==> src/rtl/multiword_add_seq_if.sv <==
// Bundles the request/result handshake and the word-serial adder port of multiword_add_seq.
// The master side is the requester together with the external N-bit adder.
interface multiword_add_seq_if #(
    parameter int N     = 4,
    parameter int WORDS = 4
);
    logic                 start;
    logic [N*WORDS-1:0]   a_in;
    logic [N*WORDS-1:0]   b_in;
    logic                 cin;
    logic                 ready;
    logic                 busy;
    logic [N-1:0]         add_a;
    logic [N-1:0]         add_b;
    logic                 add_cin;
    logic [N-1:0]         add_sum;
    logic                 add_cout;
    logic [N*WORDS-1:0]   result;
    logic                 cout;
    logic                 valid;

    modport master (
        output start, a_in, b_in, cin, add_sum, add_cout,
        input  ready, busy, add_a, add_b, add_cin, result, cout, valid
    );

    modport slave (
        input  start, a_in, b_in, cin, add_sum, add_cout,
        output ready, busy, add_a, add_b, add_cin, result, cout, valid
    );
endinterface

==> src/rtl/multiword_add_seq.sv <==
// Word-serial multi-precision adder controller: feeds one N-bit word per clock, LSW first,
// into an external adder and chains its carry. All outputs come straight from registers.
module multiword_add_seq #(
    parameter int N     = 4,
    parameter int WORDS = 4
) (
    input  logic               clk,
    input  logic               rst_n,
    multiword_add_seq_if.slave bus
);
    localparam int IW = (WORDS > 1) ? $clog2(WORDS) : 1;
    localparam logic [IW-1:0] LAST = IW'(WORDS - 1);

    typedef enum logic [1:0] {IDLE, RUN, DONE} state_t;
    typedef logic [WORDS-1:0][N-1:0] wordVec_t;

    state_t        state;
    wordVec_t      opA, opB, sumQ;
    logic [IW-1:0] idx;
    logic [N-1:0]  addA, addB;
    logic          addCin, coutQ, readyQ, busyQ, validQ;

    logic [IW-1:0] nxtIdx;
    logic [N-1:0]  nxtA, nxtB;

    // Pre-select the next word so add_a/add_b can be loaded as registers one edge ahead.
    always_comb begin
        nxtIdx = idx + 1'b1;
        nxtA   = '0;
        nxtB   = '0;
        for (int k = 0; k < WORDS; k++) begin
            if (nxtIdx == IW'(k)) begin
                nxtA = opA[k];
                nxtB = opB[k];
            end
        end
    end

    always_ff @(posedge clk or negedge rst_n) begin
        if (!rst_n) begin
            state  <= IDLE;
            opA    <= '0;
            opB    <= '0;
            sumQ   <= '0;
            idx    <= '0;
            addA   <= '0;
            addB   <= '0;
            addCin <= 1'b0;
            coutQ  <= 1'b0;
            readyQ <= 1'b1;
            busyQ  <= 1'b0;
            validQ <= 1'b0;
        end else begin
            case (state)
                IDLE: begin
                    validQ <= 1'b0;
                    if (bus.start) begin
                        opA    <= bus.a_in;
                        opB    <= bus.b_in;
                        sumQ   <= '0;
                        coutQ  <= 1'b0;
                        idx    <= '0;
                        addA   <= bus.a_in[N-1:0];
                        addB   <= bus.b_in[N-1:0];
                        addCin <= bus.cin;
                        readyQ <= 1'b0;
                        busyQ  <= 1'b1;
                        state  <= RUN;
                    end
                end
                RUN: begin
                    for (int k = 0; k < WORDS; k++) begin
                        if (idx == IW'(k)) sumQ[k] <= bus.add_sum;
                    end
                    idx <= nxtIdx;
                    if (idx == LAST) begin
                        coutQ  <= bus.add_cout;
                        addA   <= '0;
                        addB   <= '0;
                        addCin <= 1'b0;
                        busyQ  <= 1'b0;
                        validQ <= 1'b1;
                        state  <= DONE;
                    end else begin
                        addA   <= nxtA;
                        addB   <= nxtB;
                        addCin <= bus.add_cout;
                    end
                end
                DONE: begin
                    validQ <= 1'b0;
                    readyQ <= 1'b1;
                    state  <= IDLE;
                end
                default: begin
                    validQ <= 1'b0;
                    busyQ  <= 1'b0;
                    readyQ <= 1'b1;
                    state  <= IDLE;
                end
            endcase
        end
    end

    assign bus.add_a   = addA;
    assign bus.add_b   = addB;
    assign bus.add_cin = addCin;
    assign bus.result  = sumQ;
    assign bus.cout    = coutQ;
    assign bus.ready   = readyQ;
    assign bus.busy    = busyQ;
    assign bus.valid   = validQ;
endmodule
==> src/flat_wrapper.sv <==
// flat-port wrapper written by rule: the top's interface ports become plain ports
module multiword_add_seq_flat 
#(
    parameter int N     = 4,
    parameter int WORDS = 4
)
  (clk, rst_n, bus_start, bus_a_in, bus_b_in, bus_cin, bus_add_sum, bus_add_cout, bus_ready, bus_busy, bus_add_a, bus_add_b, bus_add_cin, bus_result, bus_cout, bus_valid);
  multiword_add_seq_if #(.N(N), .WORDS(WORDS)) bus_i ();
  input  logic clk;
  input  logic rst_n;
  input wire logic [$bits(bus_i.start)-1:0] bus_start;
  input wire logic [$bits(bus_i.a_in)-1:0] bus_a_in;
  input wire logic [$bits(bus_i.b_in)-1:0] bus_b_in;
  input wire logic [$bits(bus_i.cin)-1:0] bus_cin;
  input wire logic [$bits(bus_i.add_sum)-1:0] bus_add_sum;
  input wire logic [$bits(bus_i.add_cout)-1:0] bus_add_cout;
  output wire logic [$bits(bus_i.ready)-1:0] bus_ready;
  output wire logic [$bits(bus_i.busy)-1:0] bus_busy;
  output wire logic [$bits(bus_i.add_a)-1:0] bus_add_a;
  output wire logic [$bits(bus_i.add_b)-1:0] bus_add_b;
  output wire logic [$bits(bus_i.add_cin)-1:0] bus_add_cin;
  output wire logic [$bits(bus_i.result)-1:0] bus_result;
  output wire logic [$bits(bus_i.cout)-1:0] bus_cout;
  output wire logic [$bits(bus_i.valid)-1:0] bus_valid;
  assign bus_i.start = bus_start;
  assign bus_i.a_in = bus_a_in;
  assign bus_i.b_in = bus_b_in;
  assign bus_i.cin = bus_cin;
  assign bus_i.add_sum = bus_add_sum;
  assign bus_i.add_cout = bus_add_cout;
  assign bus_ready = bus_i.ready;
  assign bus_busy = bus_i.busy;
  assign bus_add_a = bus_i.add_a;
  assign bus_add_b = bus_i.add_b;
  assign bus_add_cin = bus_i.add_cin;
  assign bus_result = bus_i.result;
  assign bus_cout = bus_i.cout;
  assign bus_valid = bus_i.valid;
  multiword_add_seq #(.N(N), .WORDS(WORDS)) u_core (.clk(clk), .rst_n(rst_n), .bus(bus_i));
endmodule
==> config.mk <==
export PLATFORM = ihp-sg13g2
export DESIGN_NAME = multiword_add_seq_flat
export DESIGN_NICKNAME = d
export VERILOG_FILES = /design/src/rtl/multiword_add_seq_if.sv /design/src/rtl/multiword_add_seq.sv /design/src/flat_wrapper.sv
export SDC_FILE = /design/constraint.sdc
export NUM_CORES = 1
export LEC_CHECK = 0
export BUFFER_PORTS_ARGS = -buffer_cell sg13g2_buf_2
export CORE_UTILIZATION = 56
export CTS_CLUSTER_SIZE = 5
export DETAILED_ROUTE_END_ITERATION = 16
export HOLD_SLACK_MARGIN = 0.05
export PLACE_DENSITY = 0.86
export SKIP_CTS_REPAIR_TIMING = 1
export SLEW_MARGIN = 15
export SYNTH_ARGS = -nofsm -noshare
export SYNTH_HDL_FRONTEND = slang
export SYNTH_SLANG_ARGS = --single-unit
==> constraint.sdc <==
create_clock -name clk -period 2.15 [get_ports clk]
set_input_delay 0.43 -clock clk [delete_from_list [all_inputs] [get_ports clk]]
set_output_delay 0.43 -clock clk [all_outputs]
set_load 0.02 [all_outputs]
==> After elaboration in Yosys (flattened, before gate mapping) <==
Index checks and enable logic that the tools add are counted.
{ "classes": {"n_eq_ne": 13, "muxes": 37, "add_sub_neg": 1, "bitwise_logic": 2, "n_reduce_logical": 13} }
{ "ops": {"columns": ["cell", "n"], "rows": [
  ["4-bit two-way mux", 16],
  ["16-bit case mux with 2 select lines", 1],
  ["16-bit two-way mux", 1],
  ["4-bit case mux with 2 select lines", 2],
  ["3-bit AND reduction", 5],
  ["2-bit == test (second input constant)", 5],
  ["1-bit two-way mux", 8],
  ["2-bit by 1-bit inequality test with 1-bit output (second input constant)", 4],
  ["2-bit case mux with 2 select lines", 2],
  ["2-bit AND reduction", 4],
  ["2-bit by 1-bit == test with 1-bit output (second input constant)", 3],
  ["2-bit logical NOT", 3],
  ["2-bit two-way mux", 3],
  ["1-bit case mux with 2 select lines", 3],
  ["1-bit case mux with 3 select lines", 1],
  ["2-bit by 1-bit adder with 2-bit output (second input constant)", 1],
  ["2-bit inequality test (second input constant)", 1],
  ["1-bit NOT", 2],
  ["2-bit nonzero test", 1]
]} }
{ "totals": {"regBits": 65, "in_bits": 41, "wordCells": 87} }

==> Longest topological paths before layout <==
Gate-level depths: netlist (run 1).
{ "logic_depth": {"word_depth": 8, "ltp_mapped": 6} }

==> Least setup slack after synthesis (run 1) <==
OpenSTA, ideal clock, no wires.
{ "synth_timing": {"path_kind": "input port to flip-flop", "from": "input bus_start", "to": "register u_core.opA[10] in the netlist's numbering", "required_time_ns": 2.027, "setup_time_ns": 0.123, "arrival_ns": 0.916, "path_stages": 5, "path_buffers": 2, "path_slack_ns": 1.111, "path_cell_list": "nand2b_2 -> nor2_2 -> buf_8 -> buf_16 -> mux2_2"} }
{ "synth_between": {"elab_chain_len": 1} }
{ "synth_rtl": {"columns": ["item", "line", "text"], "rows": [
  ["start: declaration", "flat_wrapper.sv:11", "input wire logic [$bits(bus_i.start)-1:0] bus_start;"],
  ["2-bit AND reduction (no line)", null, null],
  ["end signal: assignment", "multiword_add_seq.sv:58", "opA <= bus.a_in;"],
  ["end: declaration", "multiword_add_seq.sv:18", "wordVec_t opA, opB, sumQ;"]
]} }
No other way between the ends.
A chain may end at the register's enable or synchronous reset.

==> Final worst setup path (run 1) <==
{ "layout_timing": {"from": "register u_core.state[0]", "to": "register u_core.opA[9] in the netlist's numbering"} }
{ "layout_between": {"elab_chain_len": 2} }
{ "layout_rtl": {"columns": ["item", "line", "text"], "rows": [
  ["start: declaration", "multiword_add_seq.sv:17", "state_t state;"],
  ["start signal: assignment", "multiword_add_seq.sv:41", "state <= IDLE;"],
  ["start signal: assignment", "multiword_add_seq.sv:68", "state <= RUN;"],
  ["start signal: assignment", "multiword_add_seq.sv:83", "state <= DONE;"],
  ["2-bit logical NOT", "multiword_add_seq.sv:54", "case (state)"],
  ["2-bit AND reduction (no line)", null, null]
]} }
No other way between the ends.

==> summary.txt, run 1 <==
Outcome: complete, but fails checks
Failing checks: fanout limit
Hold Crit Class: input pin to flip-flop
Final wirelength: 8930 um
TritonCTS clock tree: built
Die area: 0.0159 mm^2
Leak: 189 nW
CP dominant cell by count: buf_1
Core box area: 0.00789 mm^2
Antenna violations before repair: 0
Cell count of the worst reg-to-reg path: 5
Post-route ant nets: 0
Placement Setup Slack: 0.682 ns
H-tree levels: 4
Register area share after synthesis: 0.600
Nets: 341
Crit share post-route: 0.614
IO Count: 70
Slew of the pin with the lowest slew margin: 0.311 ns
RSZ-0062 raised after global routing: false
Mapped Nets: 242
Peak Freq: 757 MHz
Int Pwr: 3.39 mW
FILL cells: 319
Nature of the critical path startpoint: flip-flop
Synthesized cell area: 0.00465 mm^2
Xor-xnor portion of the synthesized cell area: 0
Max-fanout violation count: 1
Vias per cell: 6.11
Top cell type's share of synthesized area: 0.600
P_sw: 1.21 mW
Tap cells: 0
Clk buf depth: 2
First-pass GRT wire length: 14000 um
Endpoints failing setup: 0
Root buf cell: buf_4
Max-Cap Viols: 0
WP data required: 2.35 ns
Drt first pass iters: 4
Dpl hpwl: 7050 um
Vias in the first global route: 2046
Count of state elements after synthesis: 57
Worst setup startpoint: u_core.state[0]
Pwr/cell area: 812 mW/mm^2
Largest family of logic cells by synthesized area: multiplexers
Power share of the clock group: 0.189
Max incr delay on CP: 0.25 ns
Final worst slack: 0.829 ns
Post-Syn Instances: 201
WP depth: 5
Largest net degree at the start of global routing: 17
Arrival @ worst endpoint: 1.52 ns
ANT cells: 0
Std cell rows: 23
Synth top area cells: dfrbpq_1 60%, mux2_1 11%, mux2_2 7.3%
Area of the multi-input gates: 0.00163 mm^2
Top Family by Delay on Critical Path: buffers and inverters
Final min period: 1.32 ns
Final Core Density: 0.718
Synth Flop Type: dfrbpq_1
Setup crit end kind: flip-flop
Sequential cell fraction of total power: 0.510
Mux share of post-synthesis cell area: 0.178
# port buffers: 69
Post-synthesis compound-gate area fraction: 0.0994
Worst Path Buf+Inv: 2
Synth cell count leaders: 57 x dfrbpq_1, 27 x mux2_1, 26 x o21ai_1
Die Ht: 126 um
Drt drc: 0
Worst slew margin: 0.876
TritonCTS Sinks: 57
Net Sw Frac: 0.263
Setup TNS: 0 ns
Max-slew violation count: 0
Initial Utilization: 0.590
Fin Hold WS: 0.281 ns
Logic gate share of total power: 0.301
Count leader, synth: dfrbpq_1
Worst Min Path Start: bus_add_cout
Worst Clk Skew: 0.00567 ns
Clock Pin Slew Worst Setup and Hold Paths: 0.03 ns
Worst VDD drop: 5.78 mV
Crit path kind: flip-flop to flip-flop
Area Overhead vs Synth: 21.8%
Synth area leader: dfrbpq_1
Total power draw: 4.60 mW
Ys Warns: 1
Grt ovf: 0
Die span in x: 126 um
Critical Path Fanout Max: 8
WL per Instance: 29.3 um
Max stage delay cell, worst path: dfrbpq_1
Clock latency on the worst-skew pair: 0.32 ns
Crit path cell chain: nand2b_2 -> nor2_2 -> buf_1 -> buf_1 -> mux2_2
Hold Vio Cnt, Final: 0
Routability cong.: 0.508
Storage element area: 0.00279 mm^2
Synth cell types: 25
Cts bufs inserted: 17
Hold Crit Depth: 3
Reg-to-Reg Start: u_core.state[0]
Syn_area_per_cell: 23.2 um^2
Drt initial violations: 110
GRT Total Usage: 0.0819
Simple-gate share of the synthesized area: 0.0729
Via Count: 1865
Share of post-route cells with drive strength above 1: 0.364
power by group through the flow:
stage	Sequential [mW]	Combinational (mW)	Clock (mW)
4_1_cts	2.35	1.39	0.877
2_1_floorplan	2.40	0.961	0
6_report	2.35	1.39	0.869
3_3_place_gp	2.34	1.32	0
5_1_grt	2.39	1.51	0.929
3_5_place_dp	2.36	1.37	0
worst register-to-register path, stage by stage, from the launching register on:
cell and delay, ns:
dfrbpq_1 0.25, nand2b_2 0.19, nor2_2 0.12, buf_1 0.17, buf_1 0.24, mux2_2 0.23
routing by layer:
layer	up-vias	GRT usage	wire [um]
Metal5	-	0	2
Metal4	2	0.00210	195
Metal3	44	0.129	3930
Metal2	850	0.206	4800
Metal1	969	-	-
registers in the layout, indices dropped and copies added, names as in the netlist, 2 cells and up:
register,flops
u_core.idx,2
u_core.bus.add_b,4
u_core.opB,12
u_core.state,2
u_core.opA,12
u_core.bus.add_a,4
u_core.bus.result,16
cell type report:
cell class / instances / share of cell area
Clock inverter: 7 / 0.00672
Clock buffer: 17 / 0.0692
Inverter: 6 / 0.00608
Sequential cell: 57 / 0.493
Multi-Input combinational cell: 128 / 0.288
Timing Repair Buffer: 90 / 0.137
cell usage in the layout (no fill, tap or decap):
master    Yosys  final
a22oi_1       5      5
buf_1         1     21
mux2_1       27     27
nand2b_2      1      1
a221oi_1      8      8
a21oi_2       2      2
nor2_1        6      6
nand2_2       1      1
nand2b_1      3      3
inv_2         1      1
o21ai_1      26     26
dfrbpq_1     57     57
nor2b_1       1      1
nand3_1       3      3
nor2_2        3      3
mux2_2       17     17
nand2_1      14     14
or2_1         1      1
buf_8         2     16
buf_4         1      1
and2_1        7      7
a21oi_1       3      3
buf_2         4     69
inv_1         5     12
stage by stage:
stage	cells	cell area, um^2
after floorplan	201	4650
after global placement	281	5240
after detailed placement	281	5240
after CTS	305	5670
after global routing	305	5670
final	305	5670
cell families after synthesis:
group / count (synthesis)
mux: 44
compound gates: 44
flops: 57
simple gates: 40
buf+inv: 16
final timing paths:
kind / to / slack [ns]
worst min register to register: u_core.bus.add_b[2] / 0.29
worst min-delay path: u_core.bus.cout / 0.28
max in group asynchronous: u_core.opA[6] / 1.23
worst max register to register: u_core.opA[9] / 0.83
worst max-delay path: u_core.opA[9] / 0.83
min in group asynchronous: u_core.opB[10] / 0.30
No activity file was read; power rests on OpenSTA's default activity.
==> inputs of run 2 (changes only) <==
--- a/config.mk
+++ b/config.mk
@@ -6,11 +6,11 @@
 export NUM_CORES = 1
 export LEC_CHECK = 0
 export BUFFER_PORTS_ARGS = -buffer_cell sg13g2_buf_2
-export CORE_UTILIZATION = 56
+export CORE_UTILIZATION = 52
 export CTS_CLUSTER_SIZE = 5
 export DETAILED_ROUTE_END_ITERATION = 16
 export HOLD_SLACK_MARGIN = 0.05
-export PLACE_DENSITY = 0.86
+export PLACE_DENSITY = 0.81
 export SKIP_CTS_REPAIR_TIMING = 1
 export SLEW_MARGIN = 15
 export SYNTH_ARGS = -nofsm -noshare
==> constraint.sdc (replaced) <==
create_clock -name clk -period 1.32 [get_ports clk]
set_input_delay 0.264 -clock clk [delete_from_list [all_inputs] [get_ports clk]]
set_output_delay 0.264 -clock clk [all_outputs]
set_load 0.02 [all_outputs]
==> run 2 against run 1 <==
  * The flow still finishes with violations (fanout limit)
  * Critical endpoint is now u_core.opA[8]
  * Register-to-register slack lost 0.62 ns
  * Fmax grew 19%
  * Die area grew 5.5%
  * Cell count grew 0.66%
  * Sequential power grew 62%
  * Highest routed layer is now Metal4
  * Sequential cell count is the same
  * Total power grew 63%
  * Via count shrank 3.2%
==> summary.txt, run 2 (synthesized netlist as in run 1, its figures left out) <==
Max-Cap Viols: 0 (unchanged)
Worst VDD drop: 9.80 mV (+70%)
Peak Freq: 902 MHz (+19%)
Final worst slack: 0.211 ns (-0.618 ns)
Die Ht: 130 um (+2.7%)
Drt initial violations: 82 (-25%)
GRT Total Usage: 0.0748 (-0.00708)
TritonCTS clock tree: built
H-tree levels: 4 (unchanged)
Initial Utilization: 0.545 (-0.0448)
Fin Hold WS: 0.115 ns (-0.166 ns)
Hold Crit Class: input pin to flip-flop
Endpoints failing setup: 0 (unchanged)
Hold Vio Cnt, Final: 0 (unchanged)
Grt ovf: 0 (unchanged)
Core box area: 0.00853 mm^2 (+8.2%)
Die area: 0.0168 mm^2 (+5.5%)
Failing checks: fanout limit
Root buf cell: buf_4
Post-route ant nets: 0 (unchanged)
Nets: 343 (+0.59%)
Max-fanout violation count: 1 (unchanged)
Drt first pass iters: 4 (unchanged)
Dpl hpwl: 6930 um (-1.7%)
Total power draw: 7.52 mW (+63%)
First-pass GRT wire length: 13500 um (-3.4%)
WL per Instance: 28.8 um (-1.7%)
Nature of the critical path startpoint: flip-flop
Reg-to-Reg Start: u_core.state[0]
Setup TNS: 0 ns (unchanged)
Routability cong.: 0.525 (+3.5%)
ANT cells: 0 (unchanged)
Vias in the first global route: 1915 (-6.4%)
Final min period: 1.11 ns (-0.212 ns)
Die span in x: 130 um (+2.7%)
IO Count: 70 (unchanged)
Clk buf depth: 2 (unchanged)
Max-slew violation count: 0 (unchanged)
Tap cells: 0 (unchanged)
Commonest non-fill, non-tap cell in the layout: buf_2
Cts bufs inserted: 17 (unchanged)
Vias per cell: 5.88 (-3.8%)
Clock latency on the worst-skew pair: 0.33 ns (about the same)
Outcome: complete, but fails checks
Drt drc: 0 (unchanged)
Pwr/cell area: 1310 mW/mm^2 (+61%)
TritonCTS Sinks: 57 (unchanged)
Largest net degree at the start of global routing: 17 (unchanged)
Final wirelength: 8840 um (-1.1%)
Critical Path Fanout Max: 8 (unchanged)
Worst Min Path Start: bus_add_cout
Std cell rows: 24 (+4.3%)
Via Count: 1805 (-3.2%)
Worst setup startpoint: u_core.state[0]
Most frequent cells in the layout: 72 x buf_2, 57 x dfrbpq_1, 27 x mux2_1
Worst slew margin: 0.887 (+0.0111)
Max reg flops: 16 (unchanged)
Leak: 216 nW (+15%)
Placement Setup Slack: 0.189 ns (-0.493 ns)
Dpl cell area: 0.00532 mm^2 (+1.6%)
Clock Pin Slew Worst Setup and Hold Paths: 0.03 ns (about the same)
Antenna violations before repair: 0 (unchanged)
Share of post-route cells with drive strength above 1: 0.384 (+0.0204)
Worst Clk Skew: 0.00485 ns (-0.000824 ns)
Setup crit end kind: flip-flop
Crit share post-route: 0.840 (+0.226)
Crit path kind: flip-flop to flip-flop
Final Instance Area: 0.00575 mm^2 (+1.5%)
Area Overhead vs Synth: 23.6%
WP data required: 1.53 ns (-0.82 ns)
Slew of the pin with the lowest slew margin: 0.283 ns (-0.0279 ns)
Arrival @ worst endpoint: 1.32 ns (-0.20 ns)
# port buffers: 69 (unchanged)
RSZ-0062 raised after global routing: false
==> run 2: metrics by stage <==
| step | std cells | util |
|---|---|---|
| 2_1_floorplan | 201 | - |
| 3_3_place_gp | 283 | 0.624 |
| 3_5_place_dp | 283 | 0.624 |
| 4_1_cts | 307 | 0.674 |
| 5_1_grt | 307 | 0.674 |
| 6_report | 307 | 0.674 |
==> run 2: worst max-delay path: stages, from the launching register on <==
cell      delay [ns]
dfrbpq_1        0.24
nand2b_2        0.18
nor2_2          0.24
buf_8           0.16
mux2_2          0.18
==> run 2: cell type report <==
class / count / area [um^2]
Timing Repair Buffer: 92 / 864
Clock buffer: 17 / 392
Clock inverter: 7 / 38.1
Inverter: 6 / 34.5
Multi-Input combinational cell: 128 / 1630
Sequential cell: 57 / 2790
Fill cell: 408 / 2780
==> run 2: power breakdown <==
group	switching, mW	internal (mW)
registers	0.316	3.48
clock network	0.506	0.927
logic	1.12	1.17
==> run 2: worst paths after layout <==
kind,endpoint,slack (ns),cells past startpoint
max in group asynchronous,u_core.opA[13],0.76,3
min in group asynchronous,u_core.opB[7],0.19,1
worst min register to register,u_core.bus.add_a[0],0.29,2
worst min-delay path,u_core.bus.cout,0.12,3
worst max register to register,u_core.opA[8],0.21,4
worst max-delay path,u_core.opA[8],0.21,4
==> run 2: metal layers <==
metal / share of wire / wire length, um / track usage / up-vias
Metal5: 0 / 0 / 0 / -
Metal4: 0.011 / 97 / 0 / 0
Metal3: 0.42 / 3700 / 0.111 / 22
Metal2: 0.57 / 5040 / 0.200 / 805
Metal1: - / - / - / 978
==> inputs of run 3 (changes only) <==
--- a/config.mk
+++ b/config.mk
@@ -6,11 +6,11 @@
 export NUM_CORES = 1
 export LEC_CHECK = 0
 export BUFFER_PORTS_ARGS = -buffer_cell sg13g2_buf_2
-export CORE_UTILIZATION = 52
+export CORE_UTILIZATION = 47
 export CTS_CLUSTER_SIZE = 5
 export DETAILED_ROUTE_END_ITERATION = 16
 export HOLD_SLACK_MARGIN = 0.05
-export PLACE_DENSITY = 0.81
+export PLACE_DENSITY = 0.77
 export SKIP_CTS_REPAIR_TIMING = 1
 export SLEW_MARGIN = 15
 export SYNTH_ARGS = -nofsm -noshare
==> constraint.sdc (replaced) <==
create_clock -name clk -period 1 [get_ports clk]
set_input_delay 0.2 -clock clk [delete_from_list [all_inputs] [get_ports clk]]
set_output_delay 0.2 -clock clk [all_outputs]
set_load 0.02 [all_outputs]
==> run 3 against run 2 <==
  * Clock power rose by 31%
  * Sequential power increased by 32%
  * Wire length rose by 1.4%
  * Die area is 7.7% higher
  * Combinational power up 45%
  * Design area grew 8.7%
  * Largest power group unchanged
  * Sequential cell count stayed put
  * Core utilization shrank 0.50 points
  * Worst setup slack got worse by 0.16 ns
  * Via count rose by 6.1%
  * Clock-buffer cell count unchanged
  * The run still ends with fanout limit unresolved
  * Critical endpoint is now u_core.bus.result[1]
==> summary.txt, run 3 (synthesized netlist as in run 1, its figures left out) <==
Outcome: complete, but fails checks
Failing checks: fanout limit
# port buffers: 69 (unchanged)
Initial Utilization: 0.498 (-0.0472)
Max-slew violation count: 0 (unchanged)
Hold Crit Class: input pin to flip-flop
Top Family by Delay on Critical Path: simple AND/OR/NAND/NOR gates
Clock Pin Slew Worst Setup and Hold Paths: 0.03 ns (about the same)
Inst Count DP: 295 (+4.2%)
Worst Path Buf+Inv: 1 (unchanged)
RSZ-0062 raised after global routing: false
Max stage delay cell, worst path: dfrbpq_2
Crit share post-route: 0.948 (+0.108)
First-pass GRT wire length: 13500 um (-0.27%)
Die Ht: 135 um (+3.8%)
Routability cong.: 0.508 (-3.2%)
Crit path kind: flip-flop to flip-flop
Max incr delay on CP: 0.21 ns (-0.03 ns)
Commonest non-fill, non-tap cell in the layout: buf_2
Crit path cell chain: nand2b_2 -> buf_2 -> o21ai_1 -> and2_1 -> mux2_1
ANT cells: 0 (unchanged)
H-tree levels: 4 (unchanged)
Vias in the first global route: 2017 (+5.3%)
Antenna violations before repair: 0 (unchanged)
Grt ovf: 0 (unchanged)
Post-route ant nets: 0 (unchanged)
Final wirelength: 8960 um (+1.4%)
Nets: 377 (+9.9%)
Nature of the critical path startpoint: flip-flop
Max-Cap Viols: 0 (unchanged)
Pwr/cell area: 1640 mW/mm^2 (+25%)
Total power draw: 10.2 mW (+36%)
TritonCTS Sinks: 57 (unchanged)
Core box area: 0.00934 mm^2 (+9.5%)
Max-fanout violation count: 1 (unchanged)
Root buf cell: buf_4
Worst setup startpoint: u_core.state[0]
Final worst slack: 0.0518 ns (-0.160 ns)
Slew of the pin with the lowest slew margin: 0.192 ns (-0.0913 ns)
WP data required: 1.21 ns (-0.32 ns)
GRT Total Usage: 0.0708 (-0.00401)
WL per Instance: 26.3 um (-8.7%)
Placement Setup Slack: 0.00363 ns (-0.185 ns)
Endpoints failing setup: 0 (unchanged)
Peak Freq: 1050 MHz (+17%)
Via Count: 1916 (+6.1%)
Most frequent cells in the layout: 77 x buf_2, 55 x dfrbpq_1, 27 x mux2_1
Reg-to-Reg Start: u_core.state[0]
Share of post-route cells with drive strength above 1: 0.387 (+0.00273)
Final min period: 0.948 ns (-0.160 ns)
Worst Min Path Start: bus_b_in[12]
Cts bufs inserted: 17 (unchanged)
Area Overhead vs Synth: 34.3%
Max reg flops: 16 (unchanged)
Worst slew margin: 0.923 (+0.0364)
Clk buf depth: 2 (unchanged)
Leak: 247 nW (+14%)
Largest net degree at the start of global routing: 17 (unchanged)
Die span in x: 135 um (+3.8%)
Std cell rows: 25 (+4.2%)
Dpl hpwl: 7060 um (+2.0%)
Worst Clk Skew: 0.00471 ns (-0.000142 ns)
Setup crit end kind: flip-flop
Die area: 0.0181 mm^2 (+7.7%)
Tap cells: 0 (unchanged)
Final Non-Filler Cells: 341 (+11%)
IO Count: 70 (unchanged)
FILL cells: 437 (+7.1%)
Vias per cell: 5.62 (-4.4%)
Drt initial violations: 65 (-21%)
Storage element area: 0.00280 mm^2 (+0.13%)
Area of the multi-input gates: 0.00164 mm^2 (+0.33%)
Drt first pass iters: 4 (unchanged)
Clock latency on the worst-skew pair: 0.33 ns (about the same)
Hold Vio Cnt, Final: 0 (unchanged)
Critical Path Fanout Max: 4 (-4)
Drt drc: 0 (unchanged)
TritonCTS clock tree: built
Setup TNS: 0 ns (unchanged)
Worst VDD drop: 11.9 mV (+21%)
Arrival @ worst endpoint: 1.15 ns (-0.17 ns)
## run 3: cell types whose count changed in the layout (fill, tap and decap cells not counted), sizes merged
cell | previous run | this run
dlygate4sd3 | 0 | 18
buf | 109 | 125
## run 3: report_power, final
group	internal (mW)	switching (mW)	total (mW)
sequential	4.60	0.421	5.02
clock	1.22	0.658	1.88
combinational	1.80	1.52	3.32
total	7.63	2.60	10.2
## run 3: metal layers
layer   part of all wire  GRT usage  vias to the layer above  wire length [um]
Metal1                 -          -                     1045                 -
Metal2              0.54      0.177                      839              4870
Metal3              0.44      0.113                       30              3920
Metal4             0.017   0.000519                        2               155
Metal5           0.00078          0                        -                 7
## run 3: worst paths after layout
kind,to,slack (ns),depth (start not counted)
worst max-delay path,u_core.bus.result[1],0.05,5
worst min-delay path,u_core.opB[12],0.07,2
worst max register to register,u_core.bus.result[1],0.05,5
worst min register to register,u_core.bus.add_a[3],0.29,2
max in group asynchronous,u_core.opA[7],0.61,3
min in group asynchronous,u_core.opA[9],0.16,2
## run 3: worst register-to-register path, stage delays in order (launching register included)
cell,delay [ns]
dfrbpq_2,0.21
nand2b_2,0.12
buf_2,0.10
o21ai_1,0.04
and2_1,0.16
mux2_1,0.19
## run 3: layout make-up
cell class              count  area share
flip-flops and latches     57       0.447
multi-input cells         128       0.262
repair buffers            126       0.217
clock buffers              17      0.0627
clock inverters             7     0.00610
inverters                   6     0.00552
## run 3: through the flow
step | hold slack [ns] | utilization | area, um^2
after detailed placement | 0.277 | 0.581 | 5430
after CTS | 0.0481 | 0.627 | 5860
after global placement | 0.273 | 0.581 | 5430
final | 0.0717 | 0.669 | 6250
after floorplan | 0.297 | - | 4650
after global routing | 0.0486 | 0.669 | 6250
